==> config.mk <==
export PLATFORM = asap7
export DESIGN_NAME = hazard_ctrl
export DESIGN_NICKNAME = d
export VERILOG_FILES = /design/src/rtl/hazard_ctrl.sv
export SDC_FILE = /design/constraint.sdc
export NUM_CORES = 1
export LEC_CHECK = 0
export BUFFER_PORTS_ARGS = -buffer_cell BUFx2_ASAP7_75t_R
export CORE_MARGIN = 1
export CORE_UTILIZATION = 28
export CORNER = BC
export CTS_CLUSTER_DIAMETER = 40
export DETAILED_ROUTE_END_ITERATION = 16
export SKIP_LAST_GASP = 1
export SYNTH_ARGS = -nofsm -noshare
export SYNTH_HDL_FRONTEND = slang
export SYNTH_SLANG_ARGS = --single-unit
==> constraint.sdc <==
# times in ps, capacitances in fF
create_clock -name clk -period 365 [get_ports clk]
set_input_delay 18.25 -clock clk [delete_from_list [all_inputs] [get_ports clk]]
set_output_delay 18.25 -clock clk [all_outputs]
set_load 2 [all_outputs]
==> src/rtl/hazard_ctrl.sv <==
// Pipeline hazard unit: combinational stall/flush/forward decisions, plus a miss-watchdog FSM and perf counters.
// Stall/flush/forward outputs have zero latency; counters and MissTimeout update on the following clock edge.
module hazard_ctrl (
    input  logic        clk,
    input  logic        CpuRst,
    input  logic        ICacheMiss,
    input  logic        DCacheMiss,
    input  logic        BranchE,
    input  logic        JalrE,
    input  logic        JalD,
    input  logic [4:0]  Rs1D,
    input  logic [4:0]  Rs2D,
    input  logic [4:0]  Rs1E,
    input  logic [4:0]  Rs2E,
    input  logic [4:0]  RdE,
    input  logic [4:0]  RdM,
    input  logic [4:0]  RdW,
    input  logic [1:0]  RegReadD,
    input  logic [1:0]  RegReadE,
    input  logic        MemToRegE,
    input  logic [2:0]  RegWriteM,
    input  logic [2:0]  RegWriteW,
    output logic        StallF,
    output logic        StallD,
    output logic        StallE,
    output logic        StallM,
    output logic        StallW,
    output logic        FlushF,
    output logic        FlushD,
    output logic        FlushE,
    output logic        FlushM,
    output logic        FlushW,
    output logic [1:0]  Forward1E,
    output logic [1:0]  Forward2E,
    output logic [31:0] StallCycles,
    output logic [31:0] FlushEvents,
    output logic        MissTimeout
);

    localparam logic [10:0] MISS_SAT = 11'd1024;

    typedef enum logic {RUN, MISS} state_t;

    state_t      state_q, state_d;
    logic [10:0] miss_cnt_q, miss_cnt_d;
    logic        timeout_q, timeout_d;
    logic [31:0] stall_cycles_q, stall_cycles_d;
    logic [31:0] flush_events_q, flush_events_d;

    logic miss;
    logic redirect;
    logic load_use;
    logic count_flush;

    assign miss     = ICacheMiss | DCacheMiss;
    assign redirect = BranchE | JalrE;
    assign load_use = MemToRegE && (RdE != 5'd0) &&
                      (((RdE == Rs1D) && RegReadD[1]) || ((RdE == Rs2D) && RegReadD[0]));

    // Priority chain: reset > miss > redirect > load-use > jal.
    always_comb begin
        StallF      = 1'b0;
        StallD      = 1'b0;
        StallE      = 1'b0;
        StallM      = 1'b0;
        StallW      = 1'b0;
        FlushF      = 1'b0;
        FlushD      = 1'b0;
        FlushE      = 1'b0;
        FlushM      = 1'b0;
        FlushW      = 1'b0;
        count_flush = 1'b0;
        if (CpuRst) begin
            FlushF = 1'b1;
            FlushD = 1'b1;
            FlushE = 1'b1;
            FlushM = 1'b1;
            FlushW = 1'b1;
        end else if (miss) begin
            StallF = 1'b1;
            StallD = 1'b1;
            StallE = 1'b1;
            StallM = 1'b1;
            StallW = 1'b1;
        end else if (redirect) begin
            FlushD      = 1'b1;
            FlushE      = 1'b1;
            count_flush = 1'b1;
        end else if (load_use) begin
            StallF = 1'b1;
            StallD = 1'b1;
            FlushE = 1'b1;
        end else if (JalD) begin
            FlushD      = 1'b1;
            count_flush = 1'b1;
        end
    end

    function automatic logic [1:0] fwd_sel(input logic       used,
                                           input logic [4:0] rs,
                                           input logic [4:0] rd_m,
                                           input logic [2:0] we_m,
                                           input logic [4:0] rd_w,
                                           input logic [2:0] we_w);
        logic [1:0] sel;
        sel = 2'b00;
        if (used && (we_m != 3'd0) && (rd_m != 5'd0) && (rd_m == rs)) begin
            sel = 2'b10;
        end else if (used && (we_w != 3'd0) && (rd_w != 5'd0) && (rd_w == rs)) begin
            sel = 2'b01;
        end
        return sel;
    endfunction

    assign Forward1E = fwd_sel(RegReadE[1], Rs1E, RdM, RegWriteM, RdW, RegWriteW);
    assign Forward2E = fwd_sel(RegReadE[0], Rs2E, RdM, RegWriteM, RdW, RegWriteW);

    always_comb begin
        state_d    = state_q;
        miss_cnt_d = miss_cnt_q;
        timeout_d  = timeout_q;
        case (state_q)
            RUN: begin
                if (miss) begin
                    state_d    = MISS;
                    miss_cnt_d = 11'd1;
                end
            end
            MISS: begin
                if (!miss) begin
                    state_d    = RUN;
                    miss_cnt_d = 11'd0;
                end else if (miss_cnt_q != MISS_SAT) begin
                    miss_cnt_d = miss_cnt_q + 11'd1;
                end
            end
            default: begin
                state_d    = RUN;
                miss_cnt_d = 11'd0;
            end
        endcase
        // Sticky until reset once the count reaches saturation.
        if (miss_cnt_d == MISS_SAT) begin
            timeout_d = 1'b1;
        end
    end

    assign stall_cycles_d = stall_cycles_q + {31'd0, StallF};
    assign flush_events_d = flush_events_q + {31'd0, count_flush};

    always_ff @(posedge clk) begin
        if (CpuRst) begin
            state_q        <= RUN;
            miss_cnt_q     <= 11'd0;
            timeout_q      <= 1'b0;
            stall_cycles_q <= 32'd0;
            flush_events_q <= 32'd0;
        end else begin
            state_q        <= state_d;
            miss_cnt_q     <= miss_cnt_d;
            timeout_q      <= timeout_d;
            stall_cycles_q <= stall_cycles_d;
            flush_events_q <= flush_events_d;
        end
    end

    assign StallCycles = stall_cycles_q;
    assign FlushEvents = flush_events_q;
    assign MissTimeout = timeout_q;

endmodule

# After elaboration in Yosys (flattened, before gate mapping)
# Cells that the tools add are included.
[word_totals]
input_bits = 53
out_inout_bits = 79
regBits = 77
[op_classes]
addsub = 3
eq_ne = 8
n_reduce_logical = 22
n_bitwise = 3
n_mux = 24
[ops]
columns = ["cell", "n"]
rows = [
  ["$add 32x1->32", 2],
  ["$mux 11", 3],
  ["$eq 5x5->1", 6],
  ["$pmux 11 s2", 1],
  ["$mux 1", 18],
  ["$logic_and 1x1->1", 16],
  ["$reduce_bool 5->1", 3],
  ["$add 11x1->11 const B", 1],
  ["$eq 11x11->1 const B", 1],
  ["$ne 11x11->1 const B", 1],
  ["$reduce_bool 3->1", 2],
  ["$mux 2", 2],
  ["$or 1x1->1", 2],
  ["$logic_or 1x1->1", 1],
  ["$not 1->1", 1],
]

# Depth between registers and ports, before layout
# Gate-level depths: netlist of run 1.
[depth]
ltp_word = 9
mapped_depth = 9
mapped_depth_nobuf = 7

# Worst setup path after synthesis of run 1
# OpenSTA, ideal clock, no wires.
[synth_path]
path_kind = "reg-to-reg"
startpoint = "register stall_cycles_q[5], in the netlist StallCycles[5]"
endpoint = "register stall_cycles_q[29], in the netlist StallCycles[29]"
arrival_time_ps = 260.8
path_stages_with_launch = 9
path_buffers = 1
setup_ps = 15.2
path_slack_ps = 89.0
synth_period_minus_slack_ps = 276.0
cell_sequence = "DFFHQNx1 > OR5x1 > OR2x2 > BUFx6f > OR4x1 > OR4x1 > OR5x2 > OAI21x1 > AND3x2"
[synth_via]
elab_chain_cells = 1
[synth_rtl]
columns = ["item", "line_no", "text"]
rows = [
  ["from (decl)", "47", "logic [31:0] stall_cycles_q, stall_cycles_d;"],
  ["from (signal assigned)", "162", "stall_cycles_q <= stall_cycles_d;"],
  ["$add 32x1->32", "148", "assign stall_cycles_d = stall_cycles_q + {31'd0, StallF};"],
]
# No other way between the ends.
# A chain may end at the register's enable or synchronous reset.

# Worst setup path in the final report of run 1
[layout_path]
startpoint = "register stall_cycles_q[5], in the netlist StallCycles[5]"
endpoint = "register stall_cycles_q[31], in the netlist StallCycles[31]"
# Same word-level chain as after synthesis.

==> flow_summary.html, run 1 <==
<table>
<tr><th>Metric</th><th>Value</th></tr>
<tr><th colspan="2">Route</th></tr>
<tr><td>Antenna Violating Nets Remaining</td><td>0</td></tr>
<tr><td>Router iterations before antenna repair</td><td>3</td></tr>
<tr><td>Detailed Route Iter0 Violations</td><td>59</td></tr>
<tr><td>Routed wire length</td><td>1420 um</td></tr>
<tr><td>Number of vias per cell after detailed routing</td><td>6.349</td></tr>
<tr><td>DRC Markers</td><td>0</td></tr>
<tr><td>Drt wl/cell</td><td>1.811 um</td></tr>
<tr><td>Total vias in the final route</td><td>4,978</td></tr>
<tr><th colspan="2">Synth</th></tr>
<tr><td>Sequential-to-total area share from yosys stat</td><td>33.36%</td></tr>
<tr><td>Synthesized netlist cell count</td><td>541</td></tr>
<tr><td>Flip-flop and latch count after synthesis</td><td>77</td></tr>
<tr><td>Syn_area_per_cell</td><td>0.1244 um2</td></tr>
<tr><td>Warnings from Yosys</td><td>1</td></tr>
<tr><td>Netlist area before placement</td><td>67.30 um2</td></tr>
<tr><td>Fraction of synthesis flops using an asynchronous set or reset pin</td><td>0%</td></tr>
<tr><td>Basic-gate share of the synthesized area counting and, or, nand and nor cells</td><td>33.71%</td></tr>
<tr><td>Post-synthesis compound-gate area fraction</td><td>8.622%</td></tr>
<tr><td>Ys flop type</td><td>DFFHQNx1</td></tr>
<tr><td>Synth Net Count</td><td>594</td></tr>
<tr><td>Synth cell types</td><td>30</td></tr>
<tr><td>Post-synthesis xor/xnor area fraction</td><td>16.23%</td></tr>
<tr><td>Main combinational cell family by area after synthesis</td><td>simple AND/OR/NAND/NOR gates</td></tr>
<tr><td>Post-synthesis adder-cell area fraction</td><td>0%</td></tr>
<tr><th colspan="2">Run status</th></tr>
<tr><td>Status</td><td>finished, final reports clean</td></tr>
<tr><th colspan="2">Power and ir drop</th></tr>
<tr><td>VDD IR-drop max</td><td>3.512 mV</td></tr>
<tr><td>Internal Dissipation</td><td>0.5011 mW</td></tr>
<tr><td>Logic pwr share</td><td>11.3%</td></tr>
<tr><td>Ratio of total power to cell area</td><td>8190 mW/mm2</td></tr>
<tr><td>Net load switching power</td><td>0.1626 mW</td></tr>
<tr><td>Portion of total power attributed to the clock network</td><td>40.4%</td></tr>
<tr><td>Switching Fraction</td><td>24.50%</td></tr>
<tr><td>Part of the total power dissipated in sequential elements</td><td>48.4%</td></tr>
<tr><td>Leakage power</td><td>53.60 nW</td></tr>
<tr><th colspan="2">Placed design</th></tr>
<tr><td>Inst Count DP</td><td>760</td></tr>
<tr><td>Post-detailed-placement half-perimeter wirelength</td><td>1092 um</td></tr>
<tr><td>Port Buf Inserts</td><td>131</td></tr>
<tr><td>Placer congestion estimate</td><td>0.5267</td></tr>
<tr><th colspan="2">Worst setup path</th></tr>
<tr><td>Cell Chain, Critical Path</td><td>OR5x1 -&gt; OR2x2 -&gt; OR4x1 -&gt; OR4x1 -&gt; OR5x2 -&gt; OR2x2 -&gt; OAI21x1</td></tr>
<tr><td>Kind of end point of the critical path</td><td>register</td></tr>
<tr><td>Slowest stage cell on the critical path</td><td>DFFHQNx1</td></tr>
<tr><td>Data arrival time at the worst-slack endpoint</td><td>322 ps</td></tr>
<tr><td>Critical path startpoint category</td><td>register</td></tr>
<tr><td>Largest incremental delay on the critical path</td><td>53 ps</td></tr>
<tr><td>Critical Path Fanout Max</td><td>10</td></tr>
<tr><td>Data required time of the worst path</td><td>404 ps</td></tr>
<tr><td>Category of the most critical setup path</td><td>register to register</td></tr>
<tr><th colspan="2">Finish</th></tr>
<tr><td>Most common cell after layout, fill and taps aside</td><td>BUFx2</td></tr>
<tr><td>Final Net Count</td><td>718</td></tr>
<tr><td>Non-Filler Instances</td><td>784</td></tr>
<tr><td>Filler Cell Count</td><td>1,158</td></tr>
<tr><td>Layout cell share with drive strength beyond 1</td><td>44.93%</td></tr>
<tr><td>Layout Area Growth over Synthesis</td><td>20.43%</td></tr>
<tr><td>Antenna diodes</td><td>0</td></tr>
<tr><td>Most used cells in the layout excluding fill and tap cells</td><td>BUFx2, DFFHQNx1, INVx1, XNOR2x2, OR3x1</td></tr>
<tr><th colspan="2">Timing</th></tr>
<tr><td>Hold_ws</td><td>3.831 ps</td></tr>
<tr><td>Share of the cycle needed by the critical path after routing</td><td>77.51%</td></tr>
<tr><td>Minimum clock period after layout</td><td>282.9 ps</td></tr>
<tr><td>Final worst clock skew</td><td>3.184 ps</td></tr>
<tr><td>Fmax</td><td>3534 MHz</td></tr>
<tr><td>Number of setup violations in the final report</td><td>0</td></tr>
<tr><td>Setup repair after global routing missed its margin</td><td>no</td></tr>
<tr><td>Tightest slew margin relative to the limit</td><td>61.84%</td></tr>
<tr><td>Total negative slack for setup checks</td><td>0 ps</td></tr>
<tr><td>Final max-slew violation count</td><td>0</td></tr>
<tr><td>Endpoints failing hold</td><td>0</td></tr>
<tr><td>Transition time at the pin with the least slew margin</td><td>122.1 ps</td></tr>
<tr><th colspan="2">CTS</th></tr>
<tr><td>Total number of clock tree sinks</td><td>77</td></tr>
<tr><td>Total CTS buffers</td><td>9</td></tr>
<tr><td>Buffers inserted during post-CTS setup optimization</td><td>0</td></tr>
<tr><td>Register clock-pin slew on the reported worst setup and hold paths</td><td>20 ps</td></tr>
<tr><td>Root buf cell</td><td>BUFx4</td></tr>
<tr><td>Maximum buffer depth of the clock tree</td><td>2</td></tr>
<tr><td>CTS H-tree depth</td><td>3</td></tr>
<tr><td>Clock latency at the later pin of the worst-skew pair</td><td>49 ps</td></tr>
<tr><td>Clock tree from TritonCTS</td><td>built</td></tr>
<tr><th colspan="2">Floorplanning</th></tr>
<tr><td>Die extent in y</td><td>17.50 um</td></tr>
<tr><td>Initial core utilization</td><td>28.32%</td></tr>
<tr><td>Area of the core</td><td>237.7 um2</td></tr>
<tr><td>IO Count</td><td>132</td></tr>
<tr><td>Number of core rows</td><td>57</td></tr>
<tr><td>Width of the die</td><td>17.50 um</td></tr>
<tr><td>Die footprint</td><td>306.4 um2</td></tr>
<tr><th colspan="2">Global route</th></tr>
<tr><td>Total routing usage reported by global routing</td><td>5.605%</td></tr>
<tr><td>Global-route wire length before repair</td><td>2226 um</td></tr>
<tr><td>GR Overflow Total</td><td>0</td></tr>
<tr><td>Maximum number of pins on one net before global-route repair</td><td>60</td></tr>
<tr><td>Number of global-route vias before repair</td><td>4,650</td></tr>
<tr><th colspan="2">Hold path</th></tr>
<tr><td>Path category of the worst min-delay check</td><td>input port to register</td></tr>
<tr><th colspan="2">Flow run</th></tr>
<tr><td>Number of max-capacitance violations reported</td><td>0</td></tr>
</table>
timing repair:
| action | in CTS | in global routing |
|---|---|---|
| resized for setup | 0 | 0 |
| hold buffers | 8 | 0 |
| hold endpoints to repair | 5 | 0 |
power by group through the flow:
stage          clock, mW  combinational (mW)  sequential (mW)
6_report           0.268              0.0748            0.321
5_1_grt            0.283              0.0780            0.321
4_1_cts            0.273              0.0752            0.321
3_5_place_dp           0              0.0735            0.334
3_3_place_gp           0              0.0736            0.334
2_1_floorplan          0              0.0503            0.333
state kept, by name (all words and copies together) (netlist names):
signal and count:
FlushEvents 32, MissTimeout 1, StallCycles 32, miss_cnt_q 11, state_q 1
synth_stat cells (2+ instances only):
| master | n | area share, % |
|---|---|---|
| XNOR2x2 | 66 | 16 |
| DFFHQNx1 | 77 | 33 |
| AND2x2 | 39 | 5.1 |
| OR4x1 | 44 | 6.7 |
| AOI21x1 | 5 | 0.87 |
| AND4x1 | 9 | 1.4 |
| AND5x1 | 3 | 0.52 |
| AO32x1 | 3 | 0.52 |
| NAND2x1 | 18 | 2.3 |
| AOI22x1 | 3 | 0.65 |
| OR5x1 | 15 | 2.6 |
| AO21x1 | 5 | 0.65 |
| AND3x2 | 2 | 0.30 |
| OA21x2 | 9 | 1.4 |
| BUFx2 | 27 | 2.9 |
| OA211x2 | 3 | 0.52 |
| NOR2x1 | 12 | 1.6 |
| AND3x1 | 27 | 3.5 |
| INVx1 | 76 | 4.9 |
| OR2x2 | 21 | 2.7 |
| OR3x1 | 49 | 6.4 |
| OAI21x1 | 20 | 3.5 |
per-layer routing:
metal	routed length [um]	track usage (%)
M6	0	0
M4	156	2.964
M2	604	13.19
M7	0	0
M3	615	10.07
M5	43	1.381
metrics by stage:
step	cell area [um2]	util (%)	setup WS (ps)	total power, mW
after global placement	78.24	32.92	84.75	0.4074
after global routing	81.05	34.10	75.01	0.6820
after CTS	81.05	34.10	83.55	0.6698
after detailed placement	78.24	32.92	82.62	0.4074
after floorplan	67.30	-	89.01	0.3837
final	81.05	34.10	82.07	0.6638
cell families after synthesis:
| kind of cell | count (synthesis) |
|---|---|
| AOI/OAI and AO/OA | 50 |
| xor gates and xnor gates | 68 |
| and+or+nand+nor | 242 |
| buffers and inverters | 104 |
| DFF | 77 |
cell type report:
cell class                      count  area, um2  area share, %
Clock inverter                      5     0.4374         0.5397
Tap cell                          114      3.324          4.101
Timing Repair Buffer              141      10.31          12.72
Clock buffer                       11      1.793          2.213
Inverter                           76      3.324          4.101
Multi-Input combinational cell    360      39.41          48.62
Sequential cell                    77      22.45          27.70
path summary, 6_finish.rpt:
path | endpoint | cells past startpoint | slack (ps) | start
max | StallCycles[31]$_SDFF_PP0_ | 7 | 82 | StallCycles[5]$_SDFF_PP0_
min | StallCycles[26]$_SDFF_PP0_ | 3 | 4 | CpuRst
max reg2reg | StallCycles[31]$_SDFF_PP0_ | 7 | 82 | StallCycles[5]$_SDFF_PP0_
min reg2reg | FlushEvents[31]$_SDFF_PP0_ | 1 | 41 | FlushEvents[31]$_SDFF_PP0_
worst max-delay path: cells and delay by family, from the launching register on:
family,cells,cell delay [ps]
AOI/OAI and AO/OA,1,8
DFF,1,53
and+or+nand+nor,6,211
Power figures use the tool's default switching activity.
==> inputs of run 2 (changes only) <==
==> constraint.sdc (replaced) <==
# times in ps, capacitances in fF
create_clock -name clk -period 230 [get_ports clk]
set_input_delay 11.5 -clock clk [delete_from_list [all_inputs] [get_ports clk]]
set_output_delay 11.5 -clock clk [all_outputs]
set_load 2 [all_outputs]
==> run 2 against run 1 <==
The flow now finishes with violations (negative setup slack). Utilization is 2.2 points higher. Critical path depth unchanged. Combinational power rose by 70%. Global-route usage rose by 0.29 points. Sequential share of layout area down 1.6 points. Largest power group is now the clock network. Highest routed layer unchanged.
==> flow_summary.html, run 2 (same netlist as run 1, synthesis figures left out) <==
<table>
<tr><th>Metric</th><th>Value</th></tr>
<tr><th colspan="2">Floorplanning</th></tr>
<tr><td>Area of the core</td><td>237.7 um2</td></tr>
<tr><td>Number of core rows</td><td>57</td></tr>
<tr><td>Die footprint</td><td>306.4 um2</td></tr>
<tr><td>Width of the die</td><td>17.50 um</td></tr>
<tr><td>IO Count</td><td>132</td></tr>
<tr><td>Die extent in y</td><td>17.50 um</td></tr>
<tr><td>Initial core utilization</td><td>28.32%</td></tr>
<tr><th colspan="2">Worst setup path</th></tr>
<tr><td>Most frequent CP cell</td><td>OR4x1</td></tr>
<tr><td>Category of the most critical setup path</td><td>register to register</td></tr>
<tr><td>Cell Chain, Critical Path</td><td>OR5x1 -&gt; OR2x2 -&gt; OR4x1 -&gt; OR4x1 -&gt; OR5x2 -&gt; OAI21x1 -&gt; AND3x2</td></tr>
<tr><td>Slowest stage cell on the critical path</td><td>OR5x2</td></tr>
<tr><td>Kind of end point of the critical path</td><td>register</td></tr>
<tr><td>Kind of cell with the highest combined delay on the critical path</td><td>simple AND/OR/NAND/NOR gates</td></tr>
<tr><td>Data required time of the worst path</td><td>270 ps</td></tr>
<tr><td>Number of buffers and inverters on the critical path</td><td>0</td></tr>
<tr><td>Largest incremental delay on the critical path</td><td>43 ps</td></tr>
<tr><td>Data arrival time at the worst-slack endpoint</td><td>280 ps</td></tr>
<tr><td>Critical path startpoint category</td><td>register</td></tr>
<tr><td>Critical Path Fanout Max</td><td>5</td></tr>
<tr><th colspan="2">Placed design</th></tr>
<tr><td>Pre-CTS setup slack</td><td>-22.98 ps</td></tr>
<tr><td>Placer congestion estimate</td><td>0.5353</td></tr>
<tr><td>Port Buf Inserts</td><td>131</td></tr>
<tr><td>Post-detailed-placement half-perimeter wirelength</td><td>1163 um</td></tr>
<tr><th colspan="2">Flow run</th></tr>
<tr><td>Number of max-capacitance violations reported</td><td>0</td></tr>
<tr><th colspan="2">CTS</th></tr>
<tr><td>Total CTS buffers</td><td>9</td></tr>
<tr><td>Maximum buffer depth of the clock tree</td><td>2</td></tr>
<tr><td>Clock latency at the later pin of the worst-skew pair</td><td>49 ps</td></tr>
<tr><td>Total number of clock tree sinks</td><td>77</td></tr>
<tr><td>Register clock-pin slew on the reported worst setup and hold paths</td><td>19 ps</td></tr>
<tr><td>CTS H-tree depth</td><td>3</td></tr>
<tr><td>Root buf cell</td><td>BUFx4</td></tr>
<tr><td>Clock tree from TritonCTS</td><td>built</td></tr>
<tr><th colspan="2">Timing</th></tr>
<tr><td>Share of the cycle needed by the critical path after routing</td><td>104.2%</td></tr>
<tr><td>Number of setup violations in the final report</td><td>5</td></tr>
<tr><td>Endpoints failing hold</td><td>0</td></tr>
<tr><td>Final setup slack of the worst path</td><td>-9.678 ps</td></tr>
<tr><td>Setup repair after global routing missed its margin</td><td>yes</td></tr>
<tr><td>Tightest slew margin relative to the limit</td><td>61.89%</td></tr>
<tr><td>Hold_ws</td><td>5.578 ps</td></tr>
<tr><td>Final worst clock skew</td><td>3.636 ps</td></tr>
<tr><td>Final max-slew violation count</td><td>0</td></tr>
<tr><td>Minimum clock period after layout</td><td>239.7 ps</td></tr>
<tr><td>Transition time at the pin with the least slew margin</td><td>121.9 ps</td></tr>
<tr><td>Total negative slack for setup checks</td><td>-34.65 ps</td></tr>
<tr><td>Fmax</td><td>4172 MHz</td></tr>
<tr><th colspan="2">Route</th></tr>
<tr><td>Number of vias per cell after detailed routing</td><td>6.224</td></tr>
<tr><td>Antenna Violating Nets Remaining</td><td>0</td></tr>
<tr><td>M3 layer wire length in the routed design</td><td>647 um</td></tr>
<tr><td>Top Metal Used</td><td>M5</td></tr>
<tr><td>Total length of routed M4 wires</td><td>152 um</td></tr>
<tr><td>M2 wire length</td><td>639 um</td></tr>
<tr><td>Detailed Route Iter0 Violations</td><td>85</td></tr>
<tr><td>Drt wl/cell</td><td>1.792 um</td></tr>
<tr><td>Router iterations before antenna repair</td><td>4</td></tr>
<tr><td>Routed wire length</td><td>1489 um</td></tr>
<tr><td>Total vias in the final route</td><td>5,172</td></tr>
<tr><td>DRC Markers</td><td>0</td></tr>
<tr><th colspan="2">Power and ir drop</th></tr>
<tr><td>Tot Pwr</td><td>1.196 mW</td></tr>
<tr><td>VDD IR-drop max</td><td>4.608 mV</td></tr>
<tr><td>Ratio of total power to cell area</td><td>13,880 mW/mm2</td></tr>
<tr><td>Leakage power</td><td>61.95 nW</td></tr>
<tr><th colspan="2">Run status</th></tr>
<tr><td>Violations in the final reports</td><td>negative setup slack</td></tr>
<tr><td>Status</td><td>complete, but fails checks</td></tr>
<tr><th colspan="2">Finish</th></tr>
<tr><td>Layout cell share with drive strength beyond 1</td><td>48.81%</td></tr>
<tr><td>Filler Cell Count</td><td>1,182</td></tr>
<tr><td>Final Net Count</td><td>765</td></tr>
<tr><td>Multi-input logic area</td><td>39.42 um2</td></tr>
<tr><td>Area occupied by registers</td><td>22.47 um2</td></tr>
<tr><td>Antenna diodes</td><td>0</td></tr>
<tr><td>Most common cell after layout, fill and taps aside</td><td>BUFx2</td></tr>
<tr><td>Layout Area Growth over Synthesis</td><td>28.06%</td></tr>
<tr><td>Most used cells in the layout excluding fill and tap cells</td><td>BUFx2, DFFHQNx1, INVx1, XNOR2x2, OR3x1</td></tr>
<tr><th colspan="2">Global route</th></tr>
<tr><td>Maximum number of pins on one net before global-route repair</td><td>60</td></tr>
<tr><td>Number of global-route vias before repair</td><td>4,930</td></tr>
<tr><td>Global-route wire length before repair</td><td>2356 um</td></tr>
<tr><td>Total routing usage reported by global routing</td><td>5.894%</td></tr>
<tr><td>GR Overflow Total</td><td>0</td></tr>
<tr><th colspan="2">Hold path</th></tr>
<tr><td>Path category of the worst min-delay check</td><td>input port to register</td></tr>
</table>
-- run 2: repair_timing --
action / in CTS / in global routing
pin swaps: 4 / 8
endpoints found under the setup margin: 7 / 7
resized for setup: 1 / 0
endpoints found under the hold margin: 6 / 0
setup buffers: 2 / 1
hold buffers: 8 / 0
-- run 2: final timing paths --
path                                                 start                         end  slack [ps]  cells past startpoint
worst max-delay path             StallCycles[8]$_SDFF_PP0_  StallCycles[29]$_SDFF_PP0_         -10                      7
worst max register to register   StallCycles[8]$_SDFF_PP0_  StallCycles[29]$_SDFF_PP0_         -10                      7
worst min-delay path                                CpuRst   StallCycles[1]$_SDFF_PP0_           6                      4
worst min register to register  FlushEvents[31]$_SDFF_PP0_  FlushEvents[31]$_SDFF_PP0_          41                      1
-- run 2: layer usage --
metal	track usage, %	vias to the layer above
M1	-	2171
M2	14.03	2694
M3	10.60	245
M4	2.694	62
M5	1.700	0
M6	0	0
M7	0	-
-- run 2: area by class of cell --
type | instances | area share [%]
Multi-Input combinational cell | 360 | 45.75
Sequential cell | 77 | 26.07
Timing Repair Buffer | 188 | 16.87
Inverter | 76 | 3.857
Tap cell | 114 | 3.857
Clock buffer | 14 | 3.367
Clock inverter | 2 | 0.2368
-- run 2: stage by stage --
stage,utilization [%],instance area (um2),cells
5_1_grt,36.26,86.18,831
3_3_place_gp,34.59,82.22,804
3_5_place_dp,34.59,82.22,804
6_report,36.26,86.18,831
4_1_cts,36.22,86.09,830
2_1_floorplan,-,67.33,541
-- run 2: report_power, final --
group | total, mW | internal [mW] | leakage [nW] | switching (mW)
logic | 0.127 | 0.0714 | 46.3 | 0.0551
registers | 0.507 | 0.505 | 12.7 | 0.00234
clock network | 0.562 | 0.360 | 2.90 | 0.202
total | 1.20 | 0.936 | 62.0 | 0.260
-- run 2: tightest hold or removal path, delay by kind of cell --
family / cells / cell delay [ps]
compound gates: 1 / 7
simple gates: 1 / 17
buf+inv: 2 / 30
==> inputs of run 3 (changes only) <==
--- a/config.mk
+++ b/config.mk
@@ -11,6 +11,7 @@
 export CORNER = BC
 export CTS_CLUSTER_DIAMETER = 40
 export DETAILED_ROUTE_END_ITERATION = 16
+export RECOVER_POWER = 50
 export SKIP_LAST_GASP = 1
 export SYNTH_ARGS = -nofsm -noshare
 export SYNTH_HDL_FRONTEND = slang
==> run 3 against run 2 <==
The run still ends with negative setup slack unresolved. Clock skew rose by 0.27 ps. Wire length rose by 0.27%. Final cell count did not move. Power barely moved. Combinational power barely moved. Global-route usage did not move. Clock power barely moved. Critical endpoint unchanged. Largest power group unchanged. Highest routed layer unchanged.
==> flow_summary.html, run 3 (same netlist as run 1, synthesis figures left out) <==
<table>
<tr><th>Metric</th><th>Value</th></tr>
<tr><th colspan="2">Run status</th></tr>
<tr><td>Status</td><td>complete, but fails checks</td></tr>
<tr><td>Violations in the final reports</td><td>negative setup slack</td></tr>
<tr><th colspan="2">Power and ir drop</th></tr>
<tr><td>Net load switching power</td><td>0.2602 mW</td></tr>
<tr><td>Ratio of total power to cell area</td><td>13,910 mW/mm2</td></tr>
<tr><td>Logic pwr share</td><td>10.5%</td></tr>
<tr><td>Leakage power</td><td>61.10 nW</td></tr>
<tr><td>VDD IR-drop max</td><td>4.607 mV</td></tr>
<tr><td>Part of the total power dissipated in sequential elements</td><td>42.4%</td></tr>
<tr><td>Switching Fraction</td><td>21.76%</td></tr>
<tr><td>Internal Dissipation</td><td>0.9353 mW</td></tr>
<tr><td>Portion of total power attributed to the clock network</td><td>47.1%</td></tr>
<tr><th colspan="2">Placed design</th></tr>
<tr><td>Port Buf Inserts</td><td>131</td></tr>
<tr><td>Post-detailed-placement half-perimeter wirelength</td><td>1163 um</td></tr>
<tr><td>Inst Count DP</td><td>804</td></tr>
<tr><td>Placer congestion estimate</td><td>0.5353</td></tr>
<tr><th colspan="2">Floorplanning</th></tr>
<tr><td>Number of core rows</td><td>57</td></tr>
<tr><td>Die footprint</td><td>306.4 um2</td></tr>
<tr><td>Width of the die</td><td>17.50 um</td></tr>
<tr><td>Die extent in y</td><td>17.50 um</td></tr>
<tr><td>Area of the core</td><td>237.7 um2</td></tr>
<tr><td>Initial core utilization</td><td>28.32%</td></tr>
<tr><td>IO Count</td><td>132</td></tr>
<tr><th colspan="2">Worst setup path</th></tr>
<tr><td>Critical path startpoint category</td><td>register</td></tr>
<tr><td>Kind of end point of the critical path</td><td>register</td></tr>
<tr><td>Category of the most critical setup path</td><td>register to register</td></tr>
<tr><td>Critical Path Fanout Max</td><td>5</td></tr>
<tr><td>Beginning of the worst register-to-register path</td><td>StallCycles[9]$_SDFF_PP0_</td></tr>
<tr><td>Setup slack of the worst register-to-register path</td><td>-10 ps</td></tr>
<tr><td>Data arrival time at the worst-slack endpoint</td><td>280 ps</td></tr>
<tr><td>Data required time of the worst path</td><td>270 ps</td></tr>
<tr><td>CP startpoint</td><td>StallCycles[9]$_SDFF_PP0_</td></tr>
<tr><th colspan="2">Finish</th></tr>
<tr><td>Final Net Count</td><td>765</td></tr>
<tr><td>Most used cells in the layout excluding fill and tap cells</td><td>BUFx2, DFFHQNx1, INVx1, XNOR2x2, OR3x1</td></tr>
<tr><td>Non-Filler Instances</td><td>831</td></tr>
<tr><td>Multi-input logic area</td><td>39.42 um2</td></tr>
<tr><td>Filler Cell Count</td><td>1,185</td></tr>
<tr><td>Layout cell share with drive strength beyond 1</td><td>48.81%</td></tr>
<tr><td>Area occupied by registers</td><td>22.47 um2</td></tr>
<tr><td>Most common cell after layout, fill and taps aside</td><td>BUFx2</td></tr>
<tr><td>Layout Area Growth over Synthesis</td><td>27.67%</td></tr>
<tr><td>Antenna diodes</td><td>0</td></tr>
<tr><td>Post-route core utilization</td><td>36.15%</td></tr>
<tr><th colspan="2">Timing</th></tr>
<tr><td>Transition time at the pin with the least slew margin</td><td>122.3 ps</td></tr>
<tr><td>Share of the cycle needed by the critical path after routing</td><td>104.2%</td></tr>
<tr><td>Fmax</td><td>4172 MHz</td></tr>
<tr><td>Final setup slack of the worst path</td><td>-9.714 ps</td></tr>
<tr><td>Number of setup violations in the final report</td><td>5</td></tr>
<tr><td>Setup repair after global routing missed its margin</td><td>yes</td></tr>
<tr><td>Minimum clock period after layout</td><td>239.7 ps</td></tr>
<tr><td>Final max-slew violation count</td><td>0</td></tr>
<tr><td>Endpoints failing hold</td><td>0</td></tr>
<tr><td>Tightest slew margin relative to the limit</td><td>61.77%</td></tr>
<tr><td>Final worst clock skew</td><td>3.906 ps</td></tr>
<tr><th colspan="2">Flow run</th></tr>
<tr><td>Number of max-capacitance violations reported</td><td>0</td></tr>
<tr><th colspan="2">Route</th></tr>
<tr><td>Router iterations before antenna repair</td><td>4</td></tr>
<tr><td>Antenna Violating Nets Remaining</td><td>0</td></tr>
<tr><td>Routed wire length</td><td>1493 um</td></tr>
<tr><td>Number of vias per cell after detailed routing</td><td>6.313</td></tr>
<tr><td>Detailed Route Iter0 Violations</td><td>81</td></tr>
<tr><td>Drt wl/cell</td><td>1.797 um</td></tr>
<tr><td>Total vias in the final route</td><td>5,246</td></tr>
<tr><td>DRC Markers</td><td>0</td></tr>
<tr><th colspan="2">CTS</th></tr>
<tr><td>Clock tree from TritonCTS</td><td>built</td></tr>
<tr><td>Root buf cell</td><td>BUFx4</td></tr>
<tr><td>Total number of clock tree sinks</td><td>77</td></tr>
<tr><td>Register clock-pin slew on the reported worst setup and hold paths</td><td>19 ps</td></tr>
<tr><td>Maximum buffer depth of the clock tree</td><td>2</td></tr>
<tr><td>Total CTS buffers</td><td>9</td></tr>
<tr><td>Clock latency at the later pin of the worst-skew pair</td><td>49 ps</td></tr>
<tr><td>CTS H-tree depth</td><td>3</td></tr>
<tr><th colspan="2">Hold path</th></tr>
<tr><td>Path category of the worst min-delay check</td><td>input port to register</td></tr>
<tr><td>Start point of the worst min-delay path</td><td>CpuRst</td></tr>
<tr><th colspan="2">Global route</th></tr>
<tr><td>Number of global-route vias before repair</td><td>4,930</td></tr>
<tr><td>Total routing usage reported by global routing</td><td>5.894%</td></tr>
<tr><td>Maximum number of pins on one net before global-route repair</td><td>60</td></tr>
<tr><td>GR Overflow Total</td><td>0</td></tr>
<tr><td>Global-route wire length before repair</td><td>2356 um</td></tr>
</table>
[run 3: final cells by class]
type,instances,share of cell area [%]
multi-input combinational,360,45.88
sequential,77,26.15
timing repair buffer,188,16.61
inverter,76,3.869
tap,114,3.869
clock buffer,14,3.377
clock inverter,2,0.2376
[run 3: per-layer routing]
layer | wire length [um] | global-route usage, % | vias to the layer above | share of wire, %
M1 | - | - | 2171 | -
M2 | 638 | 14.03 | 2739 | 43
M3 | 643 | 10.60 | 274 | 43
M4 | 161 | 2.694 | 62 | 11
M5 | 49 | 1.700 | 0 | 3.3
M6 | 0 | 0 | 0 | 0
M7 | 0 | 0 | - | 0
[run 3: path summary, 6_finish.rpt]
check,to,cells past startpoint
max reg2reg,StallCycles[29]$_SDFF_PP0_,7
min,StallCycles[1]$_SDFF_PP0_,4
min reg2reg,FlushEvents[31]$_SDFF_PP0_,1
max,StallCycles[29]$_SDFF_PP0_,7
[run 3: per-stage QoR]
step                setup TNS, ps  total power, mW  setup slack (ps)  instance area [um2]  hold slack [ps]
detailed placement         -98.32           0.6515            -22.98                82.22            31.92
global route               -65.30            1.223            -16.60                85.92            3.467
global placement           -83.36           0.6513            -20.99                82.22            32.11
CTS                        -38.77            1.205            -10.92                86.09            2.045
floorplan                  -212.1           0.6089            -38.91                67.33            19.60
finish                     -34.58            1.196            -9.714                85.92            5.206
[run 3: power groups by stage]
stage | Clock [mW] | Combinational [mW] | Sequential, mW
floorplan | 0 | 0.0799 | 0.529
global placement | 0 | 0.124 | 0.527
detailed placement | 0 | 0.124 | 0.527
CTS | 0.570 | 0.127 | 0.507
global route | 0.585 | 0.132 | 0.507
finish | 0.563 | 0.126 | 0.507
[run 3: what timing repair did]
action | CTS | global route
setup endpoints to repair | 7 | 7
resized for setup | 1 | 0
hold buffers | 8 | 0
pin swaps | 4 | 8
setup buffers | 2 | 1
endpoints found under the hold margin | 6 | 0
[run 3: worst max-delay path, stage by stage (launching register included)]
cell and delay (ps):
DFFHQNx1 39, OR5x1 36, OR2x2 19, OR4x1 31, OR4x1 30, OR5x2 43
OAI21x1 11, AND3x2 20
